<file path="src/rtl/ej32_au_sched.sv">
// ---------------------------------------------------------------------------
// ej32_au_sched -- scheduler for the extended arithmetic unit.
//
// Accepts one request at a time from two requesters and returns one tagged
// result for each request. Port 0 is the core execute stage and port 1 is a
// secondary master. When both ports request in the same cycle, a round-robin
// pointer picks the winner.
//
// Multiply and shift ops are computed combinationally on accept and returned
// one cycle later. Divide and remainder ops go through the external iterative
// divider using its reset/busy handshake. A timeout guards against a divider
// that never finishes.
//
// Ports
//   clk, rst                 clock, asynchronous active-high reset
//   reqN_vld / reqN_rdy      request handshake for port N (rdy is combinational)
//   reqN_op                  0 mul, 1 div, 2 rem, 3 shl, 4 shr, 5 ushr, 6-7 illegal
//   reqN_s / reqN_t          NOS / TOS operands
//   rsp_vld / rsp_rdy        response handshake
//   rsp_id                   port that owns the response
//   rsp_v / rsp_err          result value / error flag (div by 0, timeout, illegal)
//   div_rst                  divider hold/clear; the divider runs while this is low
//   div_x / div_y            registered dividend / divisor
//   div_bsy, div_q, div_r    divider busy, quotient, remainder
//   au_bsy                   high whenever the scheduler is not idle
// ---------------------------------------------------------------------------
module ej32_au_sched #(
  parameter int DSZ     = 32,
  parameter int DIV_TMO = 48
) (
  input  logic           clk,
  input  logic           rst,
  input  logic           req0_vld,
  output logic           req0_rdy,
  input  logic [2:0]     req0_op,
  input  logic [DSZ-1:0] req0_s,
  input  logic [DSZ-1:0] req0_t,
  input  logic           req1_vld,
  output logic           req1_rdy,
  input  logic [2:0]     req1_op,
  input  logic [DSZ-1:0] req1_s,
  input  logic [DSZ-1:0] req1_t,
  output logic           rsp_vld,
  input  logic           rsp_rdy,
  output logic           rsp_id,
  output logic [DSZ-1:0] rsp_v,
  output logic           rsp_err,
  output logic           div_rst,
  output logic [DSZ-1:0] div_x,
  output logic [DSZ-1:0] div_y,
  input  logic           div_bsy,
  input  logic [DSZ-1:0] div_q,
  input  logic [DSZ-1:0] div_r,
  output logic           au_bsy
);

  localparam int SHW = $clog2(DSZ);
  localparam int CW  = $clog2(DIV_TMO + 1);

  localparam logic [2:0] OP_MUL  = 3'd0;
  localparam logic [2:0] OP_DIV  = 3'd1;
  localparam logic [2:0] OP_REM  = 3'd2;
  localparam logic [2:0] OP_SHL  = 3'd3;
  localparam logic [2:0] OP_SHR  = 3'd4;
  localparam logic [2:0] OP_USHR = 3'd5;

  typedef enum logic [1:0] {
    IDLE,
    DIV_ARM,
    DIV_RUN,
    RESP
  } state_t;

  state_t state_q, state_d;

  // Round-robin pointer: 0 favours port 0 on a tie, 1 favours port 1.
  logic           rr_q;
  logic           grant0, grant1;
  logic           accept, sel;
  logic [2:0]     a_op;
  logic [DSZ-1:0] a_s, a_t;
  logic           a_is_div, a_div_start, a_illegal;
  logic [DSZ-1:0] comb_res;

  logic           id_q;
  logic           is_rem_q;
  logic           seen_bsy_q;
  logic [CW-1:0]  run_cnt_q;
  logic [DSZ-1:0] rsp_v_q, div_x_q, div_y_q;
  logic           rsp_err_q;
  logic           div_done, div_tmo;

  // -------------------------------------------------------------------------
  // Arbitration. Grants are only offered in IDLE; the reset term keeps both
  // ready lines low while reset is asserted even though the state is IDLE.
  // -------------------------------------------------------------------------
  assign grant0   = req0_vld && (!req1_vld || !rr_q);
  assign grant1   = req1_vld && (!req0_vld ||  rr_q);
  assign req0_rdy = !rst && (state_q == IDLE) && grant0;
  assign req1_rdy = !rst && (state_q == IDLE) && grant1;

  // A ready line is only ever high together with its valid, so either ready
  // being high means a request is accepted this cycle.
  assign accept = req0_rdy || req1_rdy;
  assign sel    = req1_rdy;

  assign a_op        = sel ? req1_op : req0_op;
  assign a_s         = sel ? req1_s  : req0_s;
  assign a_t         = sel ? req1_t  : req0_t;
  assign a_is_div    = (a_op == OP_DIV) || (a_op == OP_REM);
  assign a_div_start = a_is_div && (a_t != '0);
  assign a_illegal   = (a_op > OP_USHR);

  // Single-cycle ops. The low DSZ bits of a product are the same for signed
  // and unsigned operands, so a plain DSZ-wide multiply gives the signed result.
  // NOTE: every signal written in an always_comb gets a default first so that
  //       no path leaves it unassigned, which would infer a latch.
  always_comb begin
    comb_res = '0;
    case (a_op)
      OP_MUL:  comb_res = a_s * a_t;
      OP_SHL:  comb_res = a_s << a_t[SHW-1:0];
      OP_SHR:  comb_res = $signed(a_s) >>> a_t[SHW-1:0];
      OP_USHR: comb_res = a_s >> a_t[SHW-1:0];
      default: comb_res = '0;
    endcase
  end

  // The divider is finished once it has been seen busy and has then dropped
  // busy again; a divider that has not yet raised busy is still starting up.
  assign div_done = seen_bsy_q && !div_bsy;
  assign div_tmo  = (run_cnt_q == CW'(DIV_TMO - 1));

  // -------------------------------------------------------------------------
  // FSM
  // -------------------------------------------------------------------------
  always_comb begin
    state_d = state_q;
    case (state_q)
      IDLE: begin
        if (accept) state_d = a_div_start ? DIV_ARM : RESP;
      end
      DIV_ARM: state_d = DIV_RUN;
      DIV_RUN: begin
        if (div_done || div_tmo) state_d = RESP;
      end
      RESP: begin
        if (rsp_rdy) state_d = IDLE;
      end
      default: state_d = IDLE;
    endcase
  end

  // NOTE: sequential state is updated with non-blocking assignments so every
  //       flop samples values from before the clock edge.
  always_ff @(posedge clk or posedge rst) begin
    if (rst) state_q <= IDLE;
    else     state_q <= state_d;
  end

  // -------------------------------------------------------------------------
  // Datapath registers
  // -------------------------------------------------------------------------
  always_ff @(posedge clk or posedge rst) begin
    if (rst) begin
      rr_q       <= 1'b0;
      id_q       <= 1'b0;
      is_rem_q   <= 1'b0;
      seen_bsy_q <= 1'b0;
      run_cnt_q  <= '0;
      rsp_v_q    <= '0;
      rsp_err_q  <= 1'b0;
      div_x_q    <= '0;
      div_y_q    <= '0;
    end else begin
      case (state_q)
        IDLE: begin
          if (accept) begin
            id_q     <= sel;
            rr_q     <= !sel;
            is_rem_q <= (a_op == OP_REM);
            if (a_div_start) begin
              div_x_q <= a_s;
              div_y_q <= a_t;
            end else begin
              // Divide by zero and illegal ops both answer 0 with an error.
              rsp_v_q   <= (a_is_div || a_illegal) ? '0 : comb_res;
              rsp_err_q <= a_is_div || a_illegal;
            end
          end
        end
        DIV_ARM: begin
          seen_bsy_q <= 1'b0;
          run_cnt_q  <= '0;
        end
        DIV_RUN: begin
          if (div_bsy) seen_bsy_q <= 1'b1;
          run_cnt_q <= run_cnt_q + CW'(1);
          // A completion on the last allowed cycle wins over the timeout.
          if (div_done) begin
            rsp_v_q   <= is_rem_q ? div_r : div_q;
            rsp_err_q <= 1'b0;
          end else if (div_tmo) begin
            rsp_v_q   <= '0;
            rsp_err_q <= 1'b1;
          end
        end
        default: ;
      endcase
    end
  end

  assign rsp_vld = (state_q == RESP);
  assign rsp_id  = id_q;
  assign rsp_v   = rsp_v_q;
  assign rsp_err = rsp_err_q;
  assign div_rst = (state_q != DIV_RUN);
  assign div_x   = div_x_q;
  assign div_y   = div_y_q;
  assign au_bsy  = (state_q != IDLE);

endmodule

</file>
<file path="config.mk">
export PLATFORM = asap7
export DESIGN_NAME = ej32_au_sched
export DESIGN_NICKNAME = d
export VERILOG_FILES = /design/src/rtl/ej32_au_sched.sv
export SDC_FILE = /design/constraint.sdc
export NUM_CORES = 2
export LEC_CHECK = 0
export BUFFER_PORTS_ARGS = -buffer_cell BUFx4_ASAP7_75t_R
export CAP_MARGIN = 20
export CORE_MARGIN = 1.5
export CORE_UTILIZATION = 50
export CORNER = WC
export CTS_BUF_LIST = BUFx8_ASAP7_75t_R
export DETAILED_ROUTE_END_ITERATION = 10
export PLACE_DENSITY = 0.71
export REMOVE_ABC_BUFFERS = 1
export SYNTH_ARGS = -nofsm -noshare
export SYNTH_HDL_FRONTEND = slang
export SYNTH_SLANG_ARGS = --single-unit
export TNS_END_PERCENT = 100
</file>
<file path="constraint.sdc">
# times in ps, capacitances in fF
create_clock -name clk -period 2480 [get_ports clk]
set_clock_uncertainty 10 [all_clocks]
set_input_delay 248 -clock clk [delete_from_list [all_inputs] [get_ports clk]]
set_output_delay 248 -clock clk [all_outputs]
set_load 0.5 [all_outputs]
</file>
* Word level (Yosys, flattened, before mapping)
Index checks and enable logic that the tools add are counted.
** Storage, ports and cells
- Register bits after elaboration :: 109
- Input port bits :: 204
- Output and inout port bits :: 103
- Word-level logic and storage cells :: 86
** Cells by class
- $add $sub $neg :: 1
- $mul :: 1
- Magnitude comparators :: 1
- Eq/ne operators :: 16
- Shift operators :: 3
- Muxes and demuxes :: 24
- Reduce and logical (&&, ||, !) cells :: 30
** Operator list (count)
- $mux W32 :: 8
- $pmux W32 S4 :: 1
- $pmux W32 S2 :: 1
- $mul A32 B32 Y32 :: 1
- $reduce_bool A32 Y1 :: 1
- $shl A32 B5 Y32 :: 1
- $shr A32 B5 Y32 :: 1
- $sshr A32 B5 Y32 :: 1
- $pmux W6 S2 :: 1
- $ne A2 B2 Y1 const B :: 5
- $mux W2 :: 4
- $pmux W2 S4 :: 1
- $logic_and A1 B1 Y1 :: 7
- $add A6 B1 Y6 const B :: 1
- $eq A3 B2 Y1 const B :: 2
- $eq A3 B3 Y1 const B :: 2
- $eq A6 B6 Y1 const B :: 1
- $logic_not A1 Y1 :: 6
- $logic_or A1 B1 Y1 :: 6
- $reduce_and A3 Y1 :: 2
- $reduce_bool A2 Y1 :: 3
- $mux W1 :: 5
- $eq A2 B2 Y1 const B :: 2
- $pmux W1 S2 :: 2
- other kinds (10) :: 11

* Logic depth before layout (Yosys ltp)
- Depth after elaboration :: 12
- Gate-level depth with buffers :: 44

* Least setup slack after synthesis
OpenSTA, ideal clock, no wires.
- Kind :: input to register
- From :: input rst
- To :: register rsp_v_q[28] (netlist: rsp_v[28])
- Setup time :: 33.3 ps
- Data arrival time :: 2268.1 ps
- Data required time :: 2436.7 ps
- Setup slack :: 168.7 ps
- Stages :: 36
- Path buffers :: 6
- Path through :: INVx1 > BUFx2 > BUFx2 > AND5x1 > AO21x1 > BUFx2 > BUFx2 > NAND2x1 > FAx1 > FAx1 > INVx1 > FAx1 > XOR2x2 > FAx1 > INVx1 > AND3x1 > BUFx2 > NOR2x1 > FAx1 > INVx1 > FAx1 > INVx1 > FAx1 > MAJx2 > OA21x2 > OR5x1 > AO32x1 > OR4x1 > AO32x1 > OA21x2 > MAJx2 > MAJx2 > XNOR2x2 > AND2x2 > OA211x2 > BUFx2
** On the way
- Longest elaborated chain between the ends :: 11
- Elaborated cells between the ends (all ways) :: 31
- Classes of those cells :: 1 x mul; 1 x order compare; 7 x eq/ne; 3 x shift; 8 x mux; 11 x reduce/logical
** Ends and longest elaborated chain
- start, declared :: line 32 : input logic rst,
- $logic_not A1 Y1 (no line) (*)
- $logic_and A1 B1 Y1 (*) :: line 99, 100
- branches (longest 9 deep; another with $mul A32 B32 Y32)
- end signal, assigned :: line 187 : rsp_v_q <= (a_is_div || a_illegal) ? '0 : comb_res;
- end signal, assigned :: line 201 : rsp_v_q <= is_rem_q ? div_r : div_q;
- end, declared :: line 89 : logic [DSZ-1:0] rsp_v_q, div_x_q, div_y_q;
Every way passes the cells marked *. The select of a mux whose other input is x is not followed.
A chain may end at the register's enable or synchronous reset.

* Worst setup path in the final report
- From :: register state_q[0]
- To :: register rsp_v_q[28] (netlist: rsp_v[28])
** On the way
- Longest elaborated chain between the ends :: 11
- Elaborated cells between the ends (all ways) :: 34
- Classes of those cells :: 1 x mul; 1 x order compare; 9 x eq/ne; 3 x shift; 8 x mux; 12 x reduce/logical
** Ends and longest elaborated chain
- start, declared :: line 74 : state_t state_q, state_d;
- start signal, assigned :: line 158 : else state_q <= state_d;
- branches (longest 11 deep; another with $mul A32 B32 Y32)
Several ways; the timed one is not identified. The select of a mux whose other input is x is not followed.

==> flow_metrics.env <==
export IMPL_via_count=32000
export IMPL_fin_crit_sh_pct=89.4
export IMPL_max_freq_mhz=451
export IMPL_cts_clk_slew_worst_paths_ps=37
export IMPL_timing_hold_ws_ps=73.8
export IMPL_drv_cap=0
export IMPL_min_delay_worst_endpoint="rsp_v[21]$_DFFE_PP0P_"
export IMPL_required_ps=2531
export IMPL_relSlewSlack_pct=9.84
export IMPL_htree_num_levels=3
export IMPL_slowest_stage="DFFASRHQNx1"
export IMPL_finalHoldViolCount=0
export IMPL_worst_hold_path_type="reg2reg"
export IMPL_use_m2_pct=31.3
export IMPL_first_global_vias=29300
export IMPL_place_gp_congestion=0.663
export IMPL_postCtsHoldBufs=0
export IMPL_ys_seq_area_share_pct=10.6
export IMPL_critical_path_buf_inv_count=5
export IMPL_startpoint_type="register"
export IMPL_dieArea_um2=959
export IMPL_numClockSinks=109
export IMPL_rows=103
export IMPL_die_width_um=31.0
export IMPL_hold_start="rsp_v[21]$_DFFE_PP0P_"
export IMPL_critPathKind="reg2reg"
export IMPL_syn_inst=3582
export IMPL_rsz0062_at_grt="no"
export IMPL_status="finished, final reports clean"
export IMPL_track_usage_pct=14.1
export IMPL_fin_tns_setup_ps=0
export IMPL_ioPinCount=307
export IMPL_final_setup_viol_count=0
export IMPL_cts_setup_buffers=0
export IMPL_gr_usage_m4_pct=5.37
export IMPL_areaGrowthSynthToFinish_pct=8.24
export IMPL_totalWireLength_um=11400
export IMPL_slowest_delay_ps=174
export IMPL_io_buffer_count=306
export IMPL_r2r_start="state_q[0]$_DFFE_PP0P_"
export IMPL_wl_per_cell_um=2.80
export IMPL_dr_first_iter_drc_count=1094
export IMPL_grt_overflow=0
export IMPL_cp_data_arrival_time_ps=2268
export IMPL_crit_fanout=39
export IMPL_clock_latency_ps=91
export IMPL_cp_end_kind="register"
export IMPL_start_util_pct=50.4
export IMPL_core_um2=776
export IMPL_grt_max_degree=74
export IMPL_r2r_cells=29
export IMPL_syn_area_um2=391
export IMPL_drive_above_1_share_pct=37.8
export IMPL_dp_hpwl_um=9320
export IMPL_synth_seq_cells=109
export IMPL_synth_warnings=1
export IMPL_n_fill_cell=4538
export IMPL_grt_use_m3_pct=29.1
export IMPL_root_buffer="BUFx8"
export IMPL_ys_types=43
export IMPL_r2r_slack_ps=263
export IMPL_fp_dieH_um=31.0
export IMPL_synthArstFlopShare_pct=100
export IMPL_drc_errors=0
export IMPL_grt_pass1_wl_um=16900
export IMPL_cts_made_buffers=9
export IMPL_hold_depth=1
export IMPL_crit_top_cell="FAx1"
export IMPL_syn_area_per_cell_um2=0.109
export IMPL_drv_slew=0
export IMPL_crit_family="adder cells"
export IMPL_cts_tree="done"
export IMPL_ys_flop_type="DFFASRHQNx1"
export IMPL_cts_resized=0
export IMPL_drtAntennaViolNets=0
export IMPL_clockBufferDepth=2
export IMPL_grt_busiest_layer="M2"
export IMPL_vias_per_cell=7.84
export IMPL_diodes=0
export IMPL_tightest_slew_ps=289
export IMPL_final_nets=4421
export IMPL_firstDrtPassIters=5
export IMPL_rr_endpoint="rsp_v[28]$_DFFE_PP0P_"
export IMPL_finalCriticalPeriod_ps=2217
==> area by class of cell <==
| class | instances | area (µm²) | area share (%) |
|---|---|---|---|
| well taps | 258 | 7.52 | 1.78 |
| multi-input cells | 2482 | 298 | 70.5 |
| clock inverters | 7 | 0.802 | 0.189 |
| tie cells | 109 | 4.77 | 1.13 |
| flip-flops and latches | 109 | 41.3 | 9.76 |
| inverters | 722 | 31.7 | 7.48 |
| repair buffers | 383 | 37.3 | 8.81 |
| clock buffers | 9 | 1.57 | 0.372 |
==> per-stage QoR <==
step	util, %	setup slack, ps	instance area, µm²	instances
after floorplan	-	-586	376	3422
after global placement	54.2	220	421	4063
after detailed placement	54.2	210	421	4063
after CTS	54.5	287	423	4079
after global routing	54.5	187	423	4079
final	54.5	263	423	4079
==> logic make-up (layout without fill, tap and decap cells) <==
group                    count (synthesis)  count (layout)  synth area share, %
adder cells (fa/ha/maj)                428             428                 21.8
buffers and inverters                  990            1121                 13.2
XOR/XNOR                               202             202                 8.28
flip-flops                             109             109                 10.6
AND/OR/NAND/NOR                       1122            1122                 25.9
AO/OA/AOI/OAI                          730             730                 20.2
other                                    1             109               0.0112
==> cell usage after synthesis, types with 66 or more instances <==
| library cell | instances | area, µm² |
|---|---|---|
| AND2x2 | 496 | 43.4 |
| AND3x1 | 102 | 8.92 |
| AO21x1 | 291 | 25.5 |
| BUFx2 | 254 | 18.5 |
| DFFASRHQNx1 | 109 | 41.3 |
| FAx1 | 401 | 81.9 |
| INVx1 | 721 | 31.5 |
| NAND2x1 | 237 | 20.7 |
| OA211x2 | 66 | 7.70 |
| OA21x2 | 160 | 16.3 |
| OR3x1 | 90 | 7.87 |
| XNOR2x2 | 141 | 22.6 |
==> cell usage in the layout, fill, tap and decap left out, types with 4 or more instances in the layout <==
master	synthesis	layout
INVx1	721	718
AND2x2	496	496
FAx1	401	401
BUFx4	0	306
AO21x1	291	272
NAND2x1	237	237
OA21x2	160	160
XNOR2x2	141	141
DFFASRHQNx1	109	109
TIEHIx1	1	109
AND3x1	102	102
OR3x1	90	90
OA211x2	66	66
NOR2x1	65	65
BUFx2	254	63
XOR2x2	61	61
AOI21x1	55	55
AND5x1	52	52
AO221x1	34	34
OR2x2	31	31
OAI21x1	28	28
AO32x1	28	28
MAJx2	27	27
OR4x1	24	24
AO21x2	0	19
AOI211x1	16	16
OA22x2	12	12
BUFx8	0	9
NOR3x1	8	8
AO211x2	8	8
BUFx3	9	8
NAND3x1	6	6
OR5x1	5	5
AND4x1	5	5
AO22x1	5	5
OA222x2	4	4
OAI22x1	4	4
OA33x2	4	4
AOI22x1	4	4
AO222x2	4	4
==> worst max path at each step <==
| stage | startpoint | endpoint | slack (ps) | depth (start not counted) |
|---|---|---|---|---|
| 2_1_floorplan | rst | rsp_v[28]$_DFFE_PP0P_ | -586 | 31 |
| 4_1_cts | state_q[0]$_DFFE_PP0P_ | rsp_v[28]$_DFFE_PP0P_ | 287 | 29 |
| 5_1_grt | state_q[0]$_DFFE_PP0P_ | rsp_v[28]$_DFFE_PP0P_ | 187 | 29 |
| 3_3_place_gp | req1_vld | rsp_v[28]$_DFFE_PP0P_ | 220 | 29 |
| 3_5_place_dp | req1_vld | rsp_v[28]$_DFFE_PP0P_ | 210 | 29 |
| 6_report | state_q[0]$_DFFE_PP0P_ | rsp_v[28]$_DFFE_PP0P_ | 263 | 29 |
==> state kept, by name (all words and copies together) (netlist names), 2 cells and up <==
signal     flops
div_x         32
div_y         32
rsp_v         32
run_cnt_q      6
state_q        2
==> metal layers <==
metal | vias up | routed length [µm]
M2 | 17900 | 3560
M4 | 310 | 1810
M7 | - | 0
M5 | 4 | 386
M3 | 2906 | 5640
M6 | 0 | 10
M1 | 10800 | -
Power is not shown: default switching activity piles up to over one toggle a cycle in this logic, so the estimate is an artifact.
